<file path="src/rtl/gradient_accum_bank.sv">
// ---------------------------------------------------------------------------
// gradient_accum_bank
//
// Bank of NUM_GRADS signed Q-format gradient accumulators. Per-sample gradient
// beats from the backprop datapath are summed (saturating) into the selected
// accumulator. After 2^BATCH_LOG2 samples, the bank drains one batch mean per
// index to the weight-update unit. It then clears itself for the next batch.
//
// Ports
//   clk, rst_n   clock, asynchronous active-low reset
//   clear_en     synchronous clear of accumulators, counter and FSM (wins
//                over every other input)
//   in_valid     gradient beat valid            in_ready   bank accepts beats
//   in_idx       target accumulator             in_data    signed gradient
//   in_last      beat closes the current sample
//   out_valid    batch mean valid               out_ready  consumer accepts
//   out_idx      index of out_data              out_data   signed batch mean
//   batch_done   one-cycle pulse after the final mean is accepted
//   sat_flag     sticky: some accumulator saturated during this batch
//
// Handshake: both ports use valid/ready. A beat transfers on a rising edge
// where valid && ready. Once valid is raised, the producer holds the payload
// until that transfer. The bank never makes valid depend on ready. A beat
// presented while clear_en is high is discarded, even if valid && ready.
// ---------------------------------------------------------------------------
module gradient_accum_bank #(
    parameter int FIXED_BITS      = 8,
    parameter int FRACTIONAL_BITS = 8,
    parameter int NUM_GRADS       = 4,
    parameter int BATCH_LOG2      = 2,
    localparam int W  = FIXED_BITS + FRACTIONAL_BITS,
    localparam int AW = W + BATCH_LOG2,
    localparam int IW = $clog2(NUM_GRADS)
) (
    input  logic          clk,
    input  logic          rst_n,
    input  logic          clear_en,
    input  logic          in_valid,
    output logic          in_ready,
    input  logic [IW-1:0] in_idx,
    input  logic [W-1:0]  in_data,
    input  logic          in_last,
    output logic          out_valid,
    input  logic          out_ready,
    output logic [IW-1:0] out_idx,
    output logic [W-1:0]  out_data,
    output logic          batch_done,
    output logic          sat_flag
);

    typedef enum logic [0:0] {
        ST_ACCUM = 1'b0,
        ST_DRAIN = 1'b1
    } state_e;

    localparam logic [AW-1:0] ACC_MAX  = {1'b0, {(AW-1){1'b1}}};
    localparam logic [AW-1:0] ACC_MIN  = {1'b1, {(AW-1){1'b0}}};
    localparam logic [IW-1:0] LAST_IDX = IW'(NUM_GRADS - 1);

    state_e                state_q, state_d;
    logic [AW-1:0]         acc_q [NUM_GRADS];
    logic [AW-1:0]         acc_d [NUM_GRADS];
    logic [BATCH_LOG2-1:0] cnt_q, cnt_d;
    logic [IW-1:0]         drain_idx_q, drain_idx_d;
    logic                  sat_q, sat_d;
    logic                  done_q, done_d;

    logic                  wr_fire;
    logic                  out_fire;
    logic                  idx_ok;
    logic [AW-1:0]         acc_sel;
    logic [AW-1:0]         acc_out;
    logic [AW:0]           sum_ext;
    logic                  sum_ovf;
    logic [AW-1:0]         wr_sum;

    // Output decode
    always_comb begin
        in_ready   = (state_q == ST_ACCUM);
        out_valid  = (state_q == ST_DRAIN);
        out_idx    = drain_idx_q;
        acc_out    = acc_q[drain_idx_q];
        // Because AW == W + BATCH_LOG2, the top W bits of the accumulator are
        // exactly acc >>> BATCH_LOG2. That is the floor of the mean, and it
        // always fits in W bits.
        out_data   = out_valid ? acc_out[AW-1:BATCH_LOG2] : '0;
        batch_done = done_q;
        sat_flag   = sat_q;
    end

    // Saturating add of the sign-extended beat into the selected accumulator
    always_comb begin
        wr_fire  = in_valid && in_ready;
        out_fire = out_valid && out_ready;
        idx_ok   = ({1'b0, in_idx} < (IW+1)'(NUM_GRADS));
        acc_sel  = idx_ok ? acc_q[in_idx] : '0;
        sum_ext  = {acc_sel[AW-1], acc_sel} + {{(AW+1-W){in_data[W-1]}}, in_data};
        // Overflow shows up as the two top bits of the extended sum disagreeing.
        sum_ovf  = sum_ext[AW] ^ sum_ext[AW-1];
        if (sum_ovf) begin
            wr_sum = sum_ext[AW] ? ACC_MIN : ACC_MAX;
        end else begin
            wr_sum = sum_ext[AW-1:0];
        end
    end

    // Next-state logic
    always_comb begin
        state_d     = state_q;
        cnt_d       = cnt_q;
        drain_idx_d = drain_idx_q;
        sat_d       = sat_q;
        done_d      = 1'b0;
        for (int i = 0; i < NUM_GRADS; i++) begin
            acc_d[i] = acc_q[i];
        end

        if (clear_en) begin
            state_d     = ST_ACCUM;
            cnt_d       = '0;
            drain_idx_d = '0;
            sat_d       = 1'b0;
            for (int i = 0; i < NUM_GRADS; i++) begin
                acc_d[i] = '0;
            end
        end else begin
            case (state_q)
                ST_ACCUM: begin
                    if (wr_fire) begin
                        // Out-of-range indices drop the data, but in_last still counts.
                        if (idx_ok) begin
                            acc_d[in_idx] = wr_sum;
                            if (sum_ovf) begin
                                sat_d = 1'b1;
                            end
                        end
                        if (in_last) begin
                            if (cnt_q == '1) begin
                                cnt_d       = '0;
                                drain_idx_d = '0;
                                state_d     = ST_DRAIN;
                            end else begin
                                cnt_d = cnt_q + BATCH_LOG2'(1);
                            end
                        end
                    end
                end
                ST_DRAIN: begin
                    if (out_fire) begin
                        if (drain_idx_q == LAST_IDX) begin
                            state_d     = ST_ACCUM;
                            drain_idx_d = '0;
                            sat_d       = 1'b0;
                            done_d      = 1'b1;
                            for (int i = 0; i < NUM_GRADS; i++) begin
                                acc_d[i] = '0;
                            end
                        end else begin
                            drain_idx_d = drain_idx_q + IW'(1);
                        end
                    end
                end
                default: begin
                    state_d = ST_ACCUM;
                end
            endcase
        end
    end

    always_ff @(posedge clk or negedge rst_n) begin
        if (!rst_n) begin
            state_q     <= ST_ACCUM;
            cnt_q       <= '0;
            drain_idx_q <= '0;
            sat_q       <= 1'b0;
            done_q      <= 1'b0;
            for (int i = 0; i < NUM_GRADS; i++) begin
                acc_q[i] <= '0;
            end
        end else begin
            state_q     <= state_d;
            cnt_q       <= cnt_d;
            drain_idx_q <= drain_idx_d;
            sat_q       <= sat_d;
            done_q      <= done_d;
            for (int i = 0; i < NUM_GRADS; i++) begin
                acc_q[i] <= acc_d[i];
            end
        end
    end

endmodule

</file>
<file path="config.mk">
export PLATFORM = ihp-sg13g2
export DESIGN_NAME = gradient_accum_bank
export DESIGN_NICKNAME = d
export VERILOG_FILES = /design/src/rtl/gradient_accum_bank.sv
export SDC_FILE = /design/constraint.sdc
export NUM_CORES = 1
export LEC_CHECK = 0
export ABC_AREA = 0
export BUFFER_PORTS_ARGS = -buffer_cell sg13g2_buf_2
export CORE_UTILIZATION = 46
export CTS_CLUSTER_SIZE = 6
export DETAILED_ROUTE_END_ITERATION = 6
export HOLD_SLACK_MARGIN = 0.02
export PLACE_DENSITY = 0.61
export SETUP_SLACK_MARGIN = 0.02
export SLEW_MARGIN = 20
export SYNTH_ARGS = -nofsm -noshare
export SYNTH_HDL_FRONTEND = slang
export SYNTH_SLANG_ARGS = --single-unit
</file>
<file path="constraint.sdc">
create_clock -name clk -period 5.03 [get_ports clk]
set_input_delay 0.7545 -clock clk [delete_from_list [all_inputs] [get_ports clk]]
set_output_delay 0.7545 -clock clk [all_outputs]
set_load 0.005 [all_outputs]
</file>
**After elaboration in Yosys (flattened, before gate mapping)**

Cells that the tools add are included.

- Register bits after elaboration: 79
- Input bits: 24
- Logic and storage cells: 83

- Add/subtract/negate cells: 3
- Magnitude comparators: 3
- Eq/ne operators: 9
- Muxes and demuxes: 46
- Bitwise gates (word level): 4
- Reduce and logical (&&, ||, !) cells: 9

Operator list:

| operator | number |
|---|---|
| 72-bit two-way mux | 4 |
| 72-bit case mux with 2 select lines | 1 |
| 18-bit two-way mux | 7 |
| 18-bit binary-select mux with 2-bit select | 2 |
| 72-bit bitwise mux | 1 |
| 18-bit demux with 2-bit select | 1 |
| 2-bit two-way mux | 11 |
| 18-bit by 16-bit adder with 19-bit output | 1 |
| 3-bit by 2-bit != test with 1-bit output, second input constant | 6 |
| 16-bit two-way mux | 1 |
| 1-bit two-way mux | 15 |
| 4-bit AND reduction | 2 |
| 3-bit greater-or-equal comparator, second input constant | 2 |
| 2-bit inverter with 3-bit output | 2 |
| 3-bit AND reduction | 2 |
| 2-bit by 1-bit adder with 2-bit output, second input constant | 2 |
| 2-bit == test, second input constant | 2 |
| 1-bit case mux with 2 select lines | 2 |
| 2-bit case mux with 2 select lines | 1 |
| 2-bit nonzero test | 2 |
| 1-bit logical AND | 3 |
| 3-bit by 1-bit < comparator with 1-bit output, second input constant | 1 |
| 2-bit != test, second input constant | 1 |
| 1-bit inverter | 1 |
| 1-bit XOR | 1 |

**Depth between registers and ports, before layout**

Gate-level depths: netlist of the first run.

- Depth in word-level cells: 11
- Mapped depth: 16
- Gate-level depth less buffers: 10

**Worst setup path before layout of the first run**

OpenSTA, ideal clock, no wires.

- Path kind: input to register
- Start: in in_idx[1]
- End: reg acc_q[49] (netlist name)
- Setup time: 0.130 ns
- Data arrival time: 2.410 ns
- Data required time: 4.900 ns
- Path slack: 2.490 ns
- Stages on the path: 14
- Path through: buf_16 -> buf_16 -> mux4_1 -> xnor2_1 -> nor4_2 -> nand4_1 -> and4_2 -> a21o_1 -> buf_4 -> o21ai_1 -> buf_8 -> buf_8 -> nand2_2 -> o21ai_1

- Word-level cells in the longest chain between the ends: 11
- Elaborated cells on any way between the ends: 17
- Classes of those cells: add/sub: 1; order compare: 2; mux: 11; bitwise: 2; reduce/logical: 1

RTL lines:

| item | line | text |
|---|---|---|
| start, declared | 40 | `input logic [IW-1:0] in_idx,` |
| 2-bit inverter with 3-bit output (implied by the code) (*) | 96, 132 |  |
| 18-bit binary-select mux with 2-bit select | 96 | `acc_sel = idx_ok ? acc_q[in_idx] : '0;` |
| 18-bit two-way mux (implied by the code) (2 in series) | 96 |  |
| 18-bit by 16-bit adder with 19-bit output | 97 | `sum_ext = {acc_sel[AW-1], acc_sel} + {{(AW+1-W){in_data[W-1]}}, in_data};` |
| 18-bit two-way mux / 1-bit XOR (equally long branches) | 101, 99 |  |
| 18-bit two-way mux | 100 | `if (sum_ovf) begin` |
| 72-bit bitwise mux (*) | 132 | `acc_d[in_idx] = wr_sum;` |
| 72-bit two-way mux (*) | 129 | `if (wr_fire) begin` |
| 72-bit case mux with 2 select lines (*) | 127 | `case (state_q)` |
| 72-bit two-way mux (*) | 118 | `if (clear_en) begin` |
| end signal, assigned by index | 187 | `acc_q[i] <= acc_d[i];` |
| end, declared | 61 | `logic [AW-1:0] acc_q [NUM_GRADS];` |

Every way passes the cells marked *; elsewhere a longest branch is shown, timed or not. The select of a mux whose other input is x is not followed.
A chain may end at the register's enable or synchronous reset.

**Final worst setup path of the first run**

- Start: in in_idx[1]
- End: reg acc_q[3] (netlist name)

Same word-level chain as after synthesis.

==> results of run 1 <==
metrics by stage:
| stage | hold slack (ps) | cells | instance area (um^2) | power [W] | worst slack, ps |
|---|---|---|---|---|---|
| floorplan | 294 | 629 | 10200 | 0.00106 | 2490 |
| global placement | 310 | 681 | 10400 | 0.00111 | 1500 |
| detailed placement | 311 | 681 | 10400 | 0.00111 | 1410 |
| CTS | 321 | 699 | 11100 | 0.00179 | 1700 |
| global route | 344 | 699 | 11100 | 0.00184 | 1430 |
| finish | 322 | 699 | 11100 | 0.00178 | 1660 |
power by group:
group / internal [W] / switching (W)
clock network: 0.000476 / 0.000201
logic: 0.0000780 / 0.000111
registers: 0.000897 / 0.0000182
critical path, stage by stage:
cell and delay [ps]:
sg13g2_buf_2 120, sg13g2_buf_1 350, sg13g2_mux4_1 390, sg13g2_xnor2_1 170, sg13g2_nor4_2 240, sg13g2_nand4_1 190, sg13g2_and4_2 170, sg13g2_a21o_1 180
sg13g2_o21ai_1 180, sg13g2_buf_1 220, sg13g2_buf_1 210, sg13g2_buf_1 200, sg13g2_nand3_1 120, sg13g2_nand3_1 60
final timing paths:
| path | from | endpoint | slack (ps) | cells after the start |
|---|---|---|---|---|
| min reg2reg | acc_q[37] | acc_q[37] | 320 | 2 |
| max reg2reg | acc_q[38] | acc_q[3] | 2470 | 13 |
| min | acc_q[37] | acc_q[37] | 320 | 2 |
| max in group asynchronous | rst_n | acc_q[43] | 3250 | 6 |
| max | in_idx[1] | acc_q[3] | 1660 | 14 |
| min in group asynchronous | rst_n | acc_q[38] | 620 | 1 |
sequential cells by signal, summed over array words and instances, names as in the netlist:
| name | cells |
|---|---|
| acc_q | 72 |
| cnt_q | 2 |
| out_idx | 2 |
| batch_done | 1 |
| out_valid | 1 |
| sat_flag | 1 |
area by class of cell:
class | instances | area share (%)
inverters | 13 | 0.637
multi-input cells | 481 | 50.0
flip-flops and latches | 79 | 34.8
repair buffers | 108 | 7.79
clock inverters | 1 | 0.0490
clock buffers | 17 | 6.74
cells in the final DEF (no fill, tap or decap), drive strengths merged:
cell type,instances
a22oi,16
or2,7
nor2,29
xor2,8
a221oi,2
and3,2
nand2,95
inv,14
o21ai,31
nand2b,6
mux4,35
nor4,6
and4,1
nor2b,10
nor3,4
buf,125
mux2,3
xnor2,25
or4,1
a21o,11
and2,37
nand4,10
a21oi,16
nand3,124
or3,2
dfrbpq,79
metal layers:
layer / wire length (um) / GRT usage [%]
Metal2: 11400 / 23.2
Metal3: 9710 / 14.5
Metal4: 1230 / 0.120
Metal5: 49 / 0
synth_stat cells, types with 4 or more instances:
library cell	n
sg13g2_nor2_1	29
sg13g2_a22oi_1	16
sg13g2_or2_1	6
sg13g2_buf_1	35
sg13g2_nor2b_1	10
sg13g2_mux4_1	35
sg13g2_xor2_1	8
sg13g2_and2_1	37
sg13g2_dfrbpq_1	79
sg13g2_buf_8	8
sg13g2_xnor2_1	25
sg13g2_a21o_1	11
sg13g2_inv_1	13
sg13g2_nand4_1	10
sg13g2_a21oi_1	14
sg13g2_buf_2	8
sg13g2_buf_16	4
sg13g2_o21ai_1	31
sg13g2_nand3_1	124
sg13g2_nand2b_1	6
sg13g2_nor4_1	4
sg13g2_nand2_1	92
kinds of logic after synthesis:
family | Yosys count
mux | 38
buf+inv | 69
simple gates | 334
flops | 79
compound gates | 76
xor+xnor | 33
==> impl_results.html, run 1 <==
<table>
<tr><th>Metric</th><th>Value</th></tr>
<tr><th colspan="2">Logic synthesis</th></tr>
<tr><td>Fraction of the mapped netlist area in compound gates</td><td>7.64%</td></tr>
<tr><td>Top cell type by total area after synthesis</td><td>sg13g2_dfrbpq_1</td></tr>
<tr><td>Most area-consuming cells after synthesis</td><td>sg13g2_dfrbpq_1, sg13g2_mux4_1, sg13g2_nand3_1</td></tr>
<tr><td>Sequential cell area fraction in the yosys report</td><td>37.9%</td></tr>
<tr><td>Mux share of post-synthesis cell area</td><td>13.6%</td></tr>
<tr><td>Yosys warnings</td><td>1</td></tr>
<tr><td>Total nets after synthesis</td><td>653</td></tr>
<tr><td>Share of the synthesized area in the top cell type</td><td>37.9%</td></tr>
<tr><td>Gate count after technology mapping</td><td>629</td></tr>
<tr><td>Number of register bits inferred by synthesis</td><td>79</td></tr>
<tr><td>Commonest register cell after synthesis</td><td>sg13g2_dfrbpq_1</td></tr>
<tr><td>Distinct cell type count of the synthesized netlist</td><td>35</td></tr>
<tr><td>Xor and xnor area share after synthesis</td><td>4.70%</td></tr>
<tr><td>Post-Synthesis Mean Instance Area</td><td>16.2 um^2</td></tr>
<tr><td>Simple logic cell fraction of the synthesized area</td><td>28.5%</td></tr>
<tr><td>Dominant combinational cell family by area after synthesis</td><td>simple AND/OR/NAND/NOR gates</td></tr>
<tr><td>Cell area after synthesis</td><td>10200 um^2</td></tr>
<tr><th colspan="2">STA</th></tr>
<tr><td>Highest clock rate</td><td>0.297 GHz</td></tr>
<tr><td>Final critical path time including I/O delays and setup</td><td>3370 ps</td></tr>
<tr><td>Unrepaired setup endpoints after global routing</td><td>no</td></tr>
<tr><td>Relative slew slack</td><td>77.2%</td></tr>
<tr><td>Max Transition Viols Final</td><td>0</td></tr>
<tr><td>Final setup violation count</td><td>0</td></tr>
<tr><td>Final setup skew</td><td>13.7 ps</td></tr>
<tr><td>Total count of hold-check failures in the final report</td><td>0</td></tr>
<tr><td>Period utilization</td><td>67.0%</td></tr>
<tr><td>Sum Neg Setup Slack</td><td>0 ps</td></tr>
<tr><td>Actual slew at the worst max-slew pin</td><td>573 ps</td></tr>
<tr><td>Number of max-fanout violations in the final report</td><td>1</td></tr>
<tr><th colspan="2">Pwr</th></tr>
<tr><td>Total leakage power</td><td>730 nW</td></tr>
<tr><td>Ratio of total power to cell area</td><td>160 nW/um^2</td></tr>
<tr><td>VDD IR max</td><td>1.91 mV</td></tr>
<tr><th colspan="2">Floorplan</th></tr>
<tr><td>Number of well-tap cells placed</td><td>0</td></tr>
<tr><td>Standard-cell row count</td><td>39</td></tr>
<tr><td>Die area</td><td>33800 um^2</td></tr>
<tr><td>I/O Pins</td><td>46</td></tr>
<tr><td>Die Span X</td><td>184 um</td></tr>
<tr><td>Initial cell density of the core</td><td>46.7%</td></tr>
<tr><td>Die Span Y</td><td>184 um</td></tr>
<tr><td>Area of the core</td><td>21900 um^2</td></tr>
<tr><th colspan="2">Outcome</th></tr>
<tr><td>Run status</td><td>finished with violations</td></tr>
<tr><td>Failing checks</td><td>max-fanout violations</td></tr>
<tr><th colspan="2">Final layout</th></tr>
<tr><td>FF+latch area</td><td>3870 um^2</td></tr>
<tr><td>Multi-input gate area in the final layout</td><td>5550 um^2</td></tr>
<tr><td>Layout area overhead</td><td>8.91%</td></tr>
<tr><td>Share of final-layout standard cells stronger than drive strength 1</td><td>10.3%</td></tr>
<tr><td>Util after Layout</td><td>50.8%</td></tr>
<tr><td>Antenna cell count</td><td>0</td></tr>
<tr><td>Final nets</td><td>724</td></tr>
<tr><td>Fill cell total of the finished layout</td><td>1274</td></tr>
<tr><th colspan="2">Routing</th></tr>
<tr><td>Routed wirelength normalized by instance count</td><td>32.0 um</td></tr>
<tr><td>Via count</td><td>4948</td></tr>
<tr><td>Number of nets with antenna violations after routing</td><td>0</td></tr>
<tr><td>Total wirelength of the detailed-routed design</td><td>22300 um</td></tr>
<tr><td>DRC violation count after routing</td><td>0</td></tr>
<tr><td>Starting DRT DRC Count</td><td>304</td></tr>
<tr><td>First-pass detailed-route iteration total</td><td>5</td></tr>
<tr><td>Vias per cell</td><td>7.08</td></tr>
<tr><th colspan="2">Clock network</th></tr>
<tr><td>CTS-repair resized insts</td><td>0</td></tr>
<tr><td>Depth of the CTS H-tree</td><td>4</td></tr>
<tr><td>Maximum count of clock buffers along a single path</td><td>2</td></tr>
<tr><td>Insertion delay to the later sink of the worst-skew pair</td><td>300 ps</td></tr>
<tr><td>Count of clock tree sinks</td><td>79</td></tr>
<tr><td>Root Buffer</td><td>sg13g2_buf_8</td></tr>
<tr><td>Post-CTS Setup Repair Bufs</td><td>0</td></tr>
<tr><td>Number of hold buffers added after CTS</td><td>0</td></tr>
<tr><td>Clock edge transition at the registers on the reported setup and hold paths</td><td>30 ps</td></tr>
<tr><td>TritonCTS clock tree</td><td>done</td></tr>
<tr><td>TritonCTS Buffers</td><td>17</td></tr>
<tr><th colspan="2">Critical path</th></tr>
<tr><td>Worst Path Required</td><td>5210 ps</td></tr>
<tr><td>Data arrival time at the worst-slack endpoint</td><td>3550 ps</td></tr>
<tr><td>Category of the critical setup timing path</td><td>input pin to flip-flop</td></tr>
<tr><td>Top fanout value on the critical path</td><td>8</td></tr>
<tr><td>Kind of start point of the critical path</td><td>input pin</td></tr>
<tr><td>CP endpoint kind</td><td>flip-flop</td></tr>
<tr><th colspan="2">Placement</th></tr>
<tr><td>IO Port Bufs</td><td>45</td></tr>
<tr><td>Detailed placer's ending HPWL</td><td>17600 um</td></tr>
<tr><td>Routability Congestion</td><td>0.460</td></tr>
<tr><th colspan="2">Flow run</th></tr>
<tr><td>Max cap viols</td><td>0</td></tr>
<tr><th colspan="2">Global route</th></tr>
<tr><td>Number of antenna violations at the first check in global routing</td><td>0</td></tr>
<tr><td>All-layer global routing usage</td><td>9.23%</td></tr>
<tr><td>Residual overflow from global routing</td><td>0</td></tr>
<tr><td>Largest net degree at the start of global routing</td><td>17</td></tr>
<tr><td>Wire length of the first global-routing pass</td><td>35300 um</td></tr>
<tr><td>Via count of the first global-routing pass</td><td>5201</td></tr>
<tr><th colspan="2">Worst hold path</th></tr>
<tr><td>Tightest Hold Check Type</td><td>flip-flop to flip-flop</td></tr>
</table>
Note: power is estimated with default switching activity, not from simulation.
==> run 2, diff against run 1 <==
--- a/config.mk
+++ b/config.mk
@@ -5,13 +5,13 @@
 export SDC_FILE = /design/constraint.sdc
 export NUM_CORES = 1
 export LEC_CHECK = 0
-export ABC_AREA = 0
+export ABC_AREA = 1
 export BUFFER_PORTS_ARGS = -buffer_cell sg13g2_buf_2
 export CORE_UTILIZATION = 46
 export CTS_CLUSTER_SIZE = 6
 export DETAILED_ROUTE_END_ITERATION = 6
 export HOLD_SLACK_MARGIN = 0.02
-export PLACE_DENSITY = 0.61
+export PLACE_DENSITY = 0.65
 export SETUP_SLACK_MARGIN = 0.02
 export SLEW_MARGIN = 20
 export SYNTH_ARGS = -nofsm -noshare
==> constraint.sdc (replaced) <==
create_clock -name clk -period 2.9 [get_ports clk]
set_input_delay 0.435 -clock clk [delete_from_list [all_inputs] [get_ports clk]]
set_output_delay 0.435 -clock clk [all_outputs]
set_load 0.005 [all_outputs]
==> run 2 against run 1 <==
Against the previous run: highest routed layer unchanged; global-route usage up 0.089 points; register-to-register slack lost 2100 ps; clock-buffer cell count unchanged; hold slack lost 19 ps; critical path depth up 17; via count down 0.59%; sequential share of layout area rose by 2.4 points; sequential cell count stayed put; combinational power grew to 2.5 times the previous value; the run still ends with max-fanout violations unresolved; sequential power is 81% higher.
==> impl_results.html, run 2 <==
<table>
<tr><th>Metric</th><th>Value</th></tr>
<tr><th colspan="2">Logic synthesis</th></tr>
<tr><td>Fraction of the mapped netlist area in compound gates</td><td>18.2% (+11 points)</td></tr>
<tr><td>Post-Synthesis Mean Instance Area</td><td>13.3 um^2 (-18%)</td></tr>
<tr><td>Dominant cell by count in the synthesized netlist</td><td>sg13g2_nand2_1</td></tr>
<tr><td>Most area-consuming cells after synthesis</td><td>sg13g2_dfrbpq_1, sg13g2_nand2_1, sg13g2_o21ai_1</td></tr>
<tr><td>Yosys warnings</td><td>1 (unchanged)</td></tr>
<tr><td>Gate count after technology mapping</td><td>673 (+7.0%)</td></tr>
<tr><td>Total nets after synthesis</td><td>697 (+6.7%)</td></tr>
<tr><td>Cell area after synthesis</td><td>8930 um^2 (-13%)</td></tr>
<tr><td>Sequential cell area fraction in the yosys report</td><td>43.4% (+5.4 points)</td></tr>
<tr><td>Share of the synthesized area in the top cell type</td><td>43.4% (+5.4 points)</td></tr>
<tr><td>Dominant combinational cell family by area after synthesis</td><td>simple AND/OR/NAND/NOR gates</td></tr>
<tr><td>Cell types with the highest counts after synthesis</td><td>sg13g2_nand2_1, sg13g2_inv_1, sg13g2_o21ai_1, sg13g2_dfrbpq_1, sg13g2_nor2_1</td></tr>
<tr><td>Xor and xnor area share after synthesis</td><td>3.09% (-1.6 points)</td></tr>
<tr><td>Number of register bits inferred by synthesis</td><td>79 (unchanged)</td></tr>
<tr><td>Simple logic cell fraction of the synthesized area</td><td>25.4% (-3.0 points)</td></tr>
<tr><td>Top cell type by total area after synthesis</td><td>sg13g2_dfrbpq_1</td></tr>
<tr><td>Commonest register cell after synthesis</td><td>sg13g2_dfrbpq_1</td></tr>
<tr><td>Distinct cell type count of the synthesized netlist</td><td>26 (-26%)</td></tr>
<tr><td>Mux share of post-synthesis cell area</td><td>0% (-14 points)</td></tr>
<tr><th colspan="2">Clock network</th></tr>
<tr><td>Count of clock tree sinks</td><td>79 (unchanged)</td></tr>
<tr><td>TritonCTS clock tree</td><td>done</td></tr>
<tr><td>Insertion delay to the later sink of the worst-skew pair</td><td>300 ps (about the same)</td></tr>
<tr><td>TritonCTS Buffers</td><td>17 (unchanged)</td></tr>
<tr><td>Depth of the CTS H-tree</td><td>4 (unchanged)</td></tr>
<tr><td>Maximum count of clock buffers along a single path</td><td>2 (unchanged)</td></tr>
<tr><td>Clock edge transition at the registers on the reported setup and hold paths</td><td>30 ps (about the same)</td></tr>
<tr><td>Root Buffer</td><td>sg13g2_buf_8</td></tr>
<tr><th colspan="2">STA</th></tr>
<tr><td>Max Transition Viols Final</td><td>0 (unchanged)</td></tr>
<tr><td>Min Hold Slack</td><td>303 ps (-19.4 ps)</td></tr>
<tr><td>Final setup skew</td><td>14.7 ps (+1.05 ps)</td></tr>
<tr><td>Final setup violation count</td><td>0 (unchanged)</td></tr>
<tr><td>Actual slew at the worst max-slew pin</td><td>885 ps (+312 ps)</td></tr>
<tr><td>Number of max-fanout violations in the final report</td><td>1 (unchanged)</td></tr>
<tr><td>Total count of hold-check failures in the final report</td><td>0 (unchanged)</td></tr>
<tr><td>Highest clock rate</td><td>0.368 GHz</td></tr>
<tr><td>Final critical path time including I/O delays and setup</td><td>2720 ps</td></tr>
<tr><td>Period utilization</td><td>93.7%</td></tr>
<tr><td>Relative slew slack</td><td>64.7% (-12 points)</td></tr>
<tr><th colspan="2">Critical path</th></tr>
<tr><td>Category of the critical setup timing path</td><td>input pin to flip-flop</td></tr>
<tr><td>Data arrival time at the worst-slack endpoint</td><td>2880 ps (-670 ps)</td></tr>
<tr><td>CP endpoint kind</td><td>flip-flop</td></tr>
<tr><td>Worst path most repeated cell</td><td>sg13g2_buf_1</td></tr>
<tr><td>Top fanout value on the critical path</td><td>8 (unchanged)</td></tr>
<tr><td>Critical-path top delay cell</td><td>sg13g2_buf_1</td></tr>
<tr><td>Worst Path Required</td><td>3070 ps (-2140 ps)</td></tr>
<tr><td>Critical path's largest stage delay</td><td>200 ps (-190 ps)</td></tr>
<tr><td>Kind of start point of the critical path</td><td>input pin</td></tr>
<tr><th colspan="2">Floorplan</th></tr>
<tr><td>Standard-cell row count</td><td>36 (-7.7%)</td></tr>
<tr><td>Die Span X</td><td>174 um (-5.2%)</td></tr>
<tr><td>Area of the core</td><td>18900 um^2 (-14%)</td></tr>
<tr><td>Number of well-tap cells placed</td><td>0 (unchanged)</td></tr>
<tr><td>Die Span Y</td><td>174 um (-5.2%)</td></tr>
<tr><td>I/O Pins</td><td>46 (unchanged)</td></tr>
<tr><td>Die area</td><td>30400 um^2 (-10%)</td></tr>
<tr><td>Initial cell density of the core</td><td>47.3% (+0.62 points)</td></tr>
<tr><th colspan="2">Global route</th></tr>
<tr><td>All-layer global routing usage</td><td>9.32% (+0.089 points)</td></tr>
<tr><td>Via count of the first global-routing pass</td><td>4783 (-8.0%)</td></tr>
<tr><td>Wire length of the first global-routing pass</td><td>32100 um (-9.0%)</td></tr>
<tr><td>Residual overflow from global routing</td><td>0 (unchanged)</td></tr>
<tr><td>Number of antenna violations at the first check in global routing</td><td>0 (unchanged)</td></tr>
<tr><td>Largest net degree at the start of global routing</td><td>17 (unchanged)</td></tr>
<tr><th colspan="2">Final layout</th></tr>
<tr><td>Final nets</td><td>808 (+12%)</td></tr>
<tr><td>Number of flip-flops in the largest register</td><td>72 (unchanged)</td></tr>
<tr><td>Layout area overhead</td><td>16.6%</td></tr>
<tr><td>Util after Layout</td><td>55.1% (+4.3 points)</td></tr>
<tr><td>Summed area of non-filler cells in the final layout</td><td>10400 um^2 (-6.4%)</td></tr>
<tr><td>Antenna cell count</td><td>0 (unchanged)</td></tr>
<tr><td>Share of final-layout standard cells stronger than drive strength 1</td><td>14.2% (+3.9 points)</td></tr>
<tr><td>Most frequent standard cell in the layout excluding fill and tap cells</td><td>sg13g2_nand2_1</td></tr>
<tr><td>Most flop-heavy register</td><td>acc_q</td></tr>
<tr><td>Top library cells by usage in the layout, fill and taps aside</td><td>sg13g2_nand2_1, sg13g2_inv_1, sg13g2_o21ai_1</td></tr>
<tr><td>Fill cell total of the finished layout</td><td>1103 (-13%)</td></tr>
<tr><th colspan="2">Pwr</th></tr>
<tr><td>Ratio of total power to cell area</td><td>320 nW/um^2 (+99%)</td></tr>
<tr><td>Total leakage power</td><td>583 nW (-20%)</td></tr>
<tr><td>VDD IR max</td><td>8.05 mV (+320%)</td></tr>
<tr><th colspan="2">Routing</th></tr>
<tr><td>DRC violation count after routing</td><td>0 (unchanged)</td></tr>
<tr><td>Routed wirelength normalized by instance count</td><td>26.7 um (-17%)</td></tr>
<tr><td>Total wirelength of the detailed-routed design</td><td>20900 um (-6.5%)</td></tr>
<tr><td>Starting DRT DRC Count</td><td>293 (-3.6%)</td></tr>
<tr><td>Vias per cell</td><td>6.28 (-11%)</td></tr>
<tr><td>First-pass detailed-route iteration total</td><td>5 (unchanged)</td></tr>
<tr><td>Via count</td><td>4919 (-0.59%)</td></tr>
<tr><td>Number of nets with antenna violations after routing</td><td>0 (unchanged)</td></tr>
<tr><th colspan="2">Placement</th></tr>
<tr><td>IO Port Bufs</td><td>45 (unchanged)</td></tr>
<tr><td>Detailed placer's ending HPWL</td><td>15900 um (-9.4%)</td></tr>
<tr><td>Post-place instance area</td><td>9530 um^2 (-7.9%)</td></tr>
<tr><td>Routability Congestion</td><td>0.495 (+7.6%)</td></tr>
<tr><th colspan="2">Outcome</th></tr>
<tr><td>Run status</td><td>finished with violations</td></tr>
<tr><td>Failing checks</td><td>max-fanout violations</td></tr>
<tr><th colspan="2">Worst hold path</th></tr>
<tr><td>Tightest Hold Check Type</td><td>flip-flop to flip-flop</td></tr>
<tr><th colspan="2">Flow run</th></tr>
<tr><td>Max cap viols</td><td>0 (unchanged)</td></tr>
</table>
run 2: changes by cell type in the layout (fill, tap and decap cells not counted), sizes merged, moves of 10 or more:
cell    before  now
and2        37    5
buf        125  140
mux4        35    0
a221oi       2   17
nor2        29   49
a21oi       16   26
nand3      124   14
nand2       95  185
inv         14  101
o21ai       31   96
a21o        11    0
xnor2       25    6
run 2: metal layers:
layer,wire [um],GRT usage (%),share of wire [%],up-vias
Metal1,-,-,-,2449
Metal2,10400,23.5,50,2256
Metal3,9250,14.6,44,211
Metal4,1260,0.239,6.0,3
Metal5,14,0,0.067,-
run 2: kinds of logic after synthesis:
logic type,after synthesis
and+or+nand+nor,280
AOI/OAI and AO/OA,164
buffers and inverters,131
DFF,79
xor gates and xnor gates,19
run 2: cell type report:
| class | count | area [um^2] | area share [%] |
|---|---|---|---|
| multi-input combinational | 463 | 4170 | 40.1 |
| clock inverter | 1 | 5.44 | 0.0523 |
| inverter | 100 | 557 | 5.35 |
| clock buffer | 17 | 749 | 7.20 |
| timing repair buffer | 123 | 1050 | 10.1 |
| sequential | 79 | 3870 | 37.2 |
run 2: path summary, 6_finish.rpt:
kind | from | end | slack (ps) | depth (start not counted)
min in group asynchronous | rst_n | acc_q[37] | 380 | 1
max reg2reg | acc_q[54] | acc_q[30] | 340 | 33
max | in_idx[0] | acc_q[66] | 180 | 31
min | acc_q[37] | acc_q[37] | 300 | 2
min reg2reg | acc_q[37] | acc_q[37] | 300 | 2
max in group asynchronous | rst_n | out_idx[0] | 1690 | 4
run 2: worst max-delay path, delay by kind of cell:
family / cells / cell delay (ps)
buffers and inverters: 15 / 1340
AOI/OAI and AO/OA: 3 / 230
and+or+nand+nor: 13 / 870
run 2: what timing repair did:
action	in CTS	in global routing
hold endpoints to repair	0	0
gates resized for setup	0	4
setup buffers	0	13
setup endpoints to repair	0	62
hold buffers	0	0
run 2: through the flow:
stage	setup WS, ps	setup TNS [ps]	instances	power, W
after detailed placement	-39.8	-718	752	0.00213
after global routing	-2.08	-2.08	783	0.00344
final	184	0	783	0.00333
after floorplan	384	0	673	0.00198
after CTS	243	0	770	0.00333
after global placement	8.34	0	752	0.00212
run 2: power breakdown:
part / internal (W) / switching (W)
Clock: 0.000826 / 0.000363
Sequential: 0.00161 / 0.0000469
Combinational: 0.000167 / 0.000311
Total: 0.00261 / 0.000721
==> run 3, diff against run 2 <==
--- a/config.mk
+++ b/config.mk
@@ -11,7 +11,7 @@
 export CTS_CLUSTER_SIZE = 6
 export DETAILED_ROUTE_END_ITERATION = 6
 export HOLD_SLACK_MARGIN = 0.02
-export PLACE_DENSITY = 0.65
+export PLACE_DENSITY_LB_ADDON = 0.25
 export SETUP_SLACK_MARGIN = 0.02
 export SLEW_MARGIN = 20
 export SYNTH_ARGS = -nofsm -noshare
==> run 3 against run 2 <==
Against the previous run: the flow still finishes with violations (max-fanout violations); global-route usage increased by 0.36 points; non-clock buffer count decreased by 15; register-to-register slack improved by 30 ps; sequential power about the same; combinational power increased by 1%; utilization decreased by 0.71 points; fmax increased by 1.5%; first-iteration DRC count increased by 19%; critical path depth decreased by 1; final cell count decreased by 1.9%; via count decreased by 0.41%.
==> impl_results.html, run 3 (synthesized netlist as in run 2, its figures left out) <==
<table>
<tr><th>Metric</th><th>Value</th></tr>
<tr><th colspan="2">Global route</th></tr>
<tr><td>All-layer global routing usage</td><td>9.68% (+0.36 points)</td></tr>
<tr><td>Number of antenna violations at the first check in global routing</td><td>0 (unchanged)</td></tr>
<tr><td>Wire length of the first global-routing pass</td><td>33200 um (+3.6%)</td></tr>
<tr><td>Residual overflow from global routing</td><td>0 (unchanged)</td></tr>
<tr><td>Via count of the first global-routing pass</td><td>4874 (+1.9%)</td></tr>
<tr><td>Largest net degree at the start of global routing</td><td>17 (unchanged)</td></tr>
<tr><th colspan="2">Routing</th></tr>
<tr><td>Number of nets with antenna violations after routing</td><td>0 (unchanged)</td></tr>
<tr><td>Routed wire length on Metal3</td><td>9690 um (+4.8%)</td></tr>
<tr><td>First-pass detailed-route iteration total</td><td>4 (-1)</td></tr>
<tr><td>Length of routed wiring on Metal2</td><td>10400 um (about the same)</td></tr>
<tr><td>Via count</td><td>4899 (-0.41%)</td></tr>
<tr><td>Total wirelength of the detailed-routed design</td><td>21200 um (+1.5%)</td></tr>
<tr><td>Vias per cell</td><td>6.38 (+1.5%)</td></tr>
<tr><td>Starting DRT DRC Count</td><td>349 (+19%)</td></tr>
<tr><td>DRC violation count after routing</td><td>0 (unchanged)</td></tr>
<tr><td>DR WL Metal4</td><td>1140 um (-9.1%)</td></tr>
<tr><td>Routed wirelength normalized by instance count</td><td>27.6 um (+3.5%)</td></tr>
<tr><th colspan="2">Clock network</th></tr>
<tr><td>Insertion delay to the later sink of the worst-skew pair</td><td>300 ps (about the same)</td></tr>
<tr><td>Clock edge transition at the registers on the reported setup and hold paths</td><td>30 ps (about the same)</td></tr>
<tr><td>Depth of the CTS H-tree</td><td>4 (unchanged)</td></tr>
<tr><td>Maximum count of clock buffers along a single path</td><td>2 (unchanged)</td></tr>
<tr><td>Number of hold buffers added after CTS</td><td>0 (unchanged)</td></tr>
<tr><td>TritonCTS Buffers</td><td>17 (unchanged)</td></tr>
<tr><td>Root Buffer</td><td>sg13g2_buf_8</td></tr>
<tr><td>TritonCTS clock tree</td><td>done</td></tr>
<tr><td>Count of clock tree sinks</td><td>79 (unchanged)</td></tr>
<tr><th colspan="2">Critical path</th></tr>
<tr><td>Worst reg2reg path depth</td><td>28 (-15%)</td></tr>
<tr><td>Termination of the worst setup path</td><td>acc_q[27]</td></tr>
<tr><td>Critical path's largest stage delay</td><td>180 ps (-20 ps)</td></tr>
<tr><td>CP endpoint kind</td><td>flip-flop</td></tr>
<tr><td>Worst path most repeated cell</td><td>sg13g2_nand2_2</td></tr>
<tr><td>Crit. Startpoint</td><td>in_idx[1]</td></tr>
<tr><td>Top fanout value on the critical path</td><td>8 (unchanged)</td></tr>
<tr><td>Category of the critical setup timing path</td><td>input pin to flip-flop</td></tr>
<tr><td>Worst reg-to-reg setup slack</td><td>370 ps (+30 ps)</td></tr>
<tr><td>Worst R2R End</td><td>acc_q[27]</td></tr>
<tr><td>Launch instance of the worst register-to-register path</td><td>acc_q[54]</td></tr>
<tr><td>Kind of start point of the critical path</td><td>input pin</td></tr>
<tr><td>Critical-path top delay cell</td><td>sg13g2_nand2b_2</td></tr>
<tr><td>Worst Path Required</td><td>3060 ps (about the same)</td></tr>
<tr><td>Data arrival time at the worst-slack endpoint</td><td>2840 ps (-40 ps)</td></tr>
<tr><th colspan="2">Pwr</th></tr>
<tr><td>Final Power</td><td>0.00333 W (about the same)</td></tr>
<tr><td>Ratio of total power to cell area</td><td>324 nW/um^2 (+1.3%)</td></tr>
<tr><td>VDD IR max</td><td>8.56 mV (+6.3%)</td></tr>
<tr><td>Total leakage power</td><td>594 nW (+2.0%)</td></tr>
<tr><th colspan="2">Final layout</th></tr>
<tr><td>Share of final-layout standard cells stronger than drive strength 1</td><td>14.2% (+0.016 points)</td></tr>
<tr><td>Top library cells by usage in the layout, fill and taps aside</td><td>sg13g2_nand2_1, sg13g2_inv_1, sg13g2_o21ai_1</td></tr>
<tr><td>Antenna cell count</td><td>0 (unchanged)</td></tr>
<tr><td>Number of flip-flops in the largest register</td><td>72 (unchanged)</td></tr>
<tr><td>Fill cell total of the finished layout</td><td>1093 (-0.91%)</td></tr>
<tr><td>Most frequent standard cell in the layout excluding fill and tap cells</td><td>sg13g2_nand2_1</td></tr>
<tr><td>Final nets</td><td>793 (-1.9%)</td></tr>
<tr><td>Multi-input gate area in the final layout</td><td>4180 um^2 (+0.22%)</td></tr>
<tr><td>Layout area overhead</td><td>15.1%</td></tr>
<tr><td>Most flop-heavy register</td><td>acc_q</td></tr>
<tr><td>FF+latch area</td><td>3870 um^2 (unchanged)</td></tr>
<tr><th colspan="2">Flow run</th></tr>
<tr><td>Max cap viols</td><td>0 (unchanged)</td></tr>
<tr><th colspan="2">STA</th></tr>
<tr><td>Unrepaired setup endpoints after global routing</td><td>no</td></tr>
<tr><td>Min setup slack post-route</td><td>224 ps (+39.6 ps)</td></tr>
<tr><td>Total count of hold-check failures in the final report</td><td>0 (unchanged)</td></tr>
<tr><td>Final setup violation count</td><td>0 (unchanged)</td></tr>
<tr><td>Final critical path time including I/O delays and setup</td><td>2680 ps (-39.6 ps)</td></tr>
<tr><td>Final setup skew</td><td>15.6 ps (+0.856 ps)</td></tr>
<tr><td>Number of max-fanout violations in the final report</td><td>1 (unchanged)</td></tr>
<tr><td>Period utilization</td><td>92.3% (-1.4 points)</td></tr>
<tr><td>Highest clock rate</td><td>0.374 GHz (+1.5%)</td></tr>
<tr><td>Actual slew at the worst max-slew pin</td><td>506 ps (-379 ps)</td></tr>
<tr><td>Relative slew slack</td><td>79.8% (+15 points)</td></tr>
<tr><td>Max Transition Viols Final</td><td>0 (unchanged)</td></tr>
<tr><th colspan="2">Outcome</th></tr>
<tr><td>Run status</td><td>finished with violations</td></tr>
<tr><td>Failing checks</td><td>max-fanout violations</td></tr>
<tr><th colspan="2">Floorplan</th></tr>
<tr><td>Initial cell density of the core</td><td>47.3% (unchanged)</td></tr>
<tr><td>Die Span X</td><td>174 um (unchanged)</td></tr>
<tr><td>Die Span Y</td><td>174 um (unchanged)</td></tr>
<tr><td>Number of well-tap cells placed</td><td>0 (unchanged)</td></tr>
<tr><td>Standard-cell row count</td><td>36 (unchanged)</td></tr>
<tr><td>Area of the core</td><td>18900 um^2 (unchanged)</td></tr>
<tr><td>I/O Pins</td><td>46 (unchanged)</td></tr>
<tr><td>Die area</td><td>30400 um^2 (unchanged)</td></tr>
<tr><th colspan="2">Placement</th></tr>
<tr><td>IO Port Bufs</td><td>45 (unchanged)</td></tr>
<tr><td>Routability Congestion</td><td>0.506 (+2.0%)</td></tr>
<tr><td>Worst setup slack after placement</td><td>-68.2 ps (-28.5 ps)</td></tr>
<tr><td>Detailed placer's ending HPWL</td><td>16200 um (+2.0%)</td></tr>
<tr><th colspan="2">Worst hold path</th></tr>
<tr><td>Tightest Hold Check Type</td><td>flip-flop to flip-flop</td></tr>
</table>
## run 3: changes by cell type in the layout (fill, tap and decap cells not counted), sizes merged
cell | previous run | this run
buf | 140 | 125
## run 3: area by class of cell
class / instances / share of cell area (%)
clock inverters: 1 / 0.0530
flip-flops and latches: 79 / 37.7
multi-input cells: 463 / 40.7
clock buffers: 17 / 7.30
inverters: 100 / 5.42
repair buffers: 108 / 8.83
## run 3: metal layers
| layer | track usage, % | share of wire, % |
|---|---|---|
| Metal4 | 0.0448 | 5.4 |
| Metal5 | 0 | 0 |
| Metal3 | 15.4 | 46 |
| Metal2 | 24.3 | 49 |
## run 3: how the worst min path moves through the flow
stage / startpoint / end / slack [ps] / cells after the start
6_report: acc_q[55] / acc_q[55] / 310 / 2
5_1_grt: clear_en / cnt_q[1] / 290 / 2
4_1_cts: clear_en / cnt_q[1] / 300 / 2
3_5_place_dp: acc_q[18] / acc_q[18] / 300 / 2
3_3_place_gp: acc_q[1] / acc_q[1] / 290 / 2
2_1_floorplan: sat_flag / sat_flag / 270 / 2
## run 3: timing repair
item / in CTS / in global routing
endpoints found under the setup margin: 0 / 26
setup buffers: 0 / 1
gates resized for setup: 0 / 2
## run 3: worst max-delay path, delay by kind of cell
kind	cells	cell delay, ps
compound gates	2	230
simple gates	25	1880
buf+inv	3	310
## run 3: report_power, final
group	total (W)	internal [W]	switching, W
clock	0.00119	0.000826	0.000361
combinational	0.000484	0.000163	0.000321
sequential	0.00166	0.00161	0.0000437
total	0.00333	0.00260	0.000725
## run 3: metrics by stage
| stage | TNS (ps) | utilization [%] | std cells | cell area (um^2) | hold slack [ps] |
|---|---|---|---|---|---|
| after floorplan | 0 | - | 673 | 8930 | 269 |
| after global placement | 0 | 50.3 | 749 | 9500 | 291 |
| after detailed placement | -1450 | 50.3 | 749 | 9500 | 299 |
| after CTS | 0 | 54.3 | 767 | 10300 | 300 |
| after global routing | 0 | 54.4 | 768 | 10300 | 285 |
| final | 0 | 54.4 | 768 | 10300 | 310 |
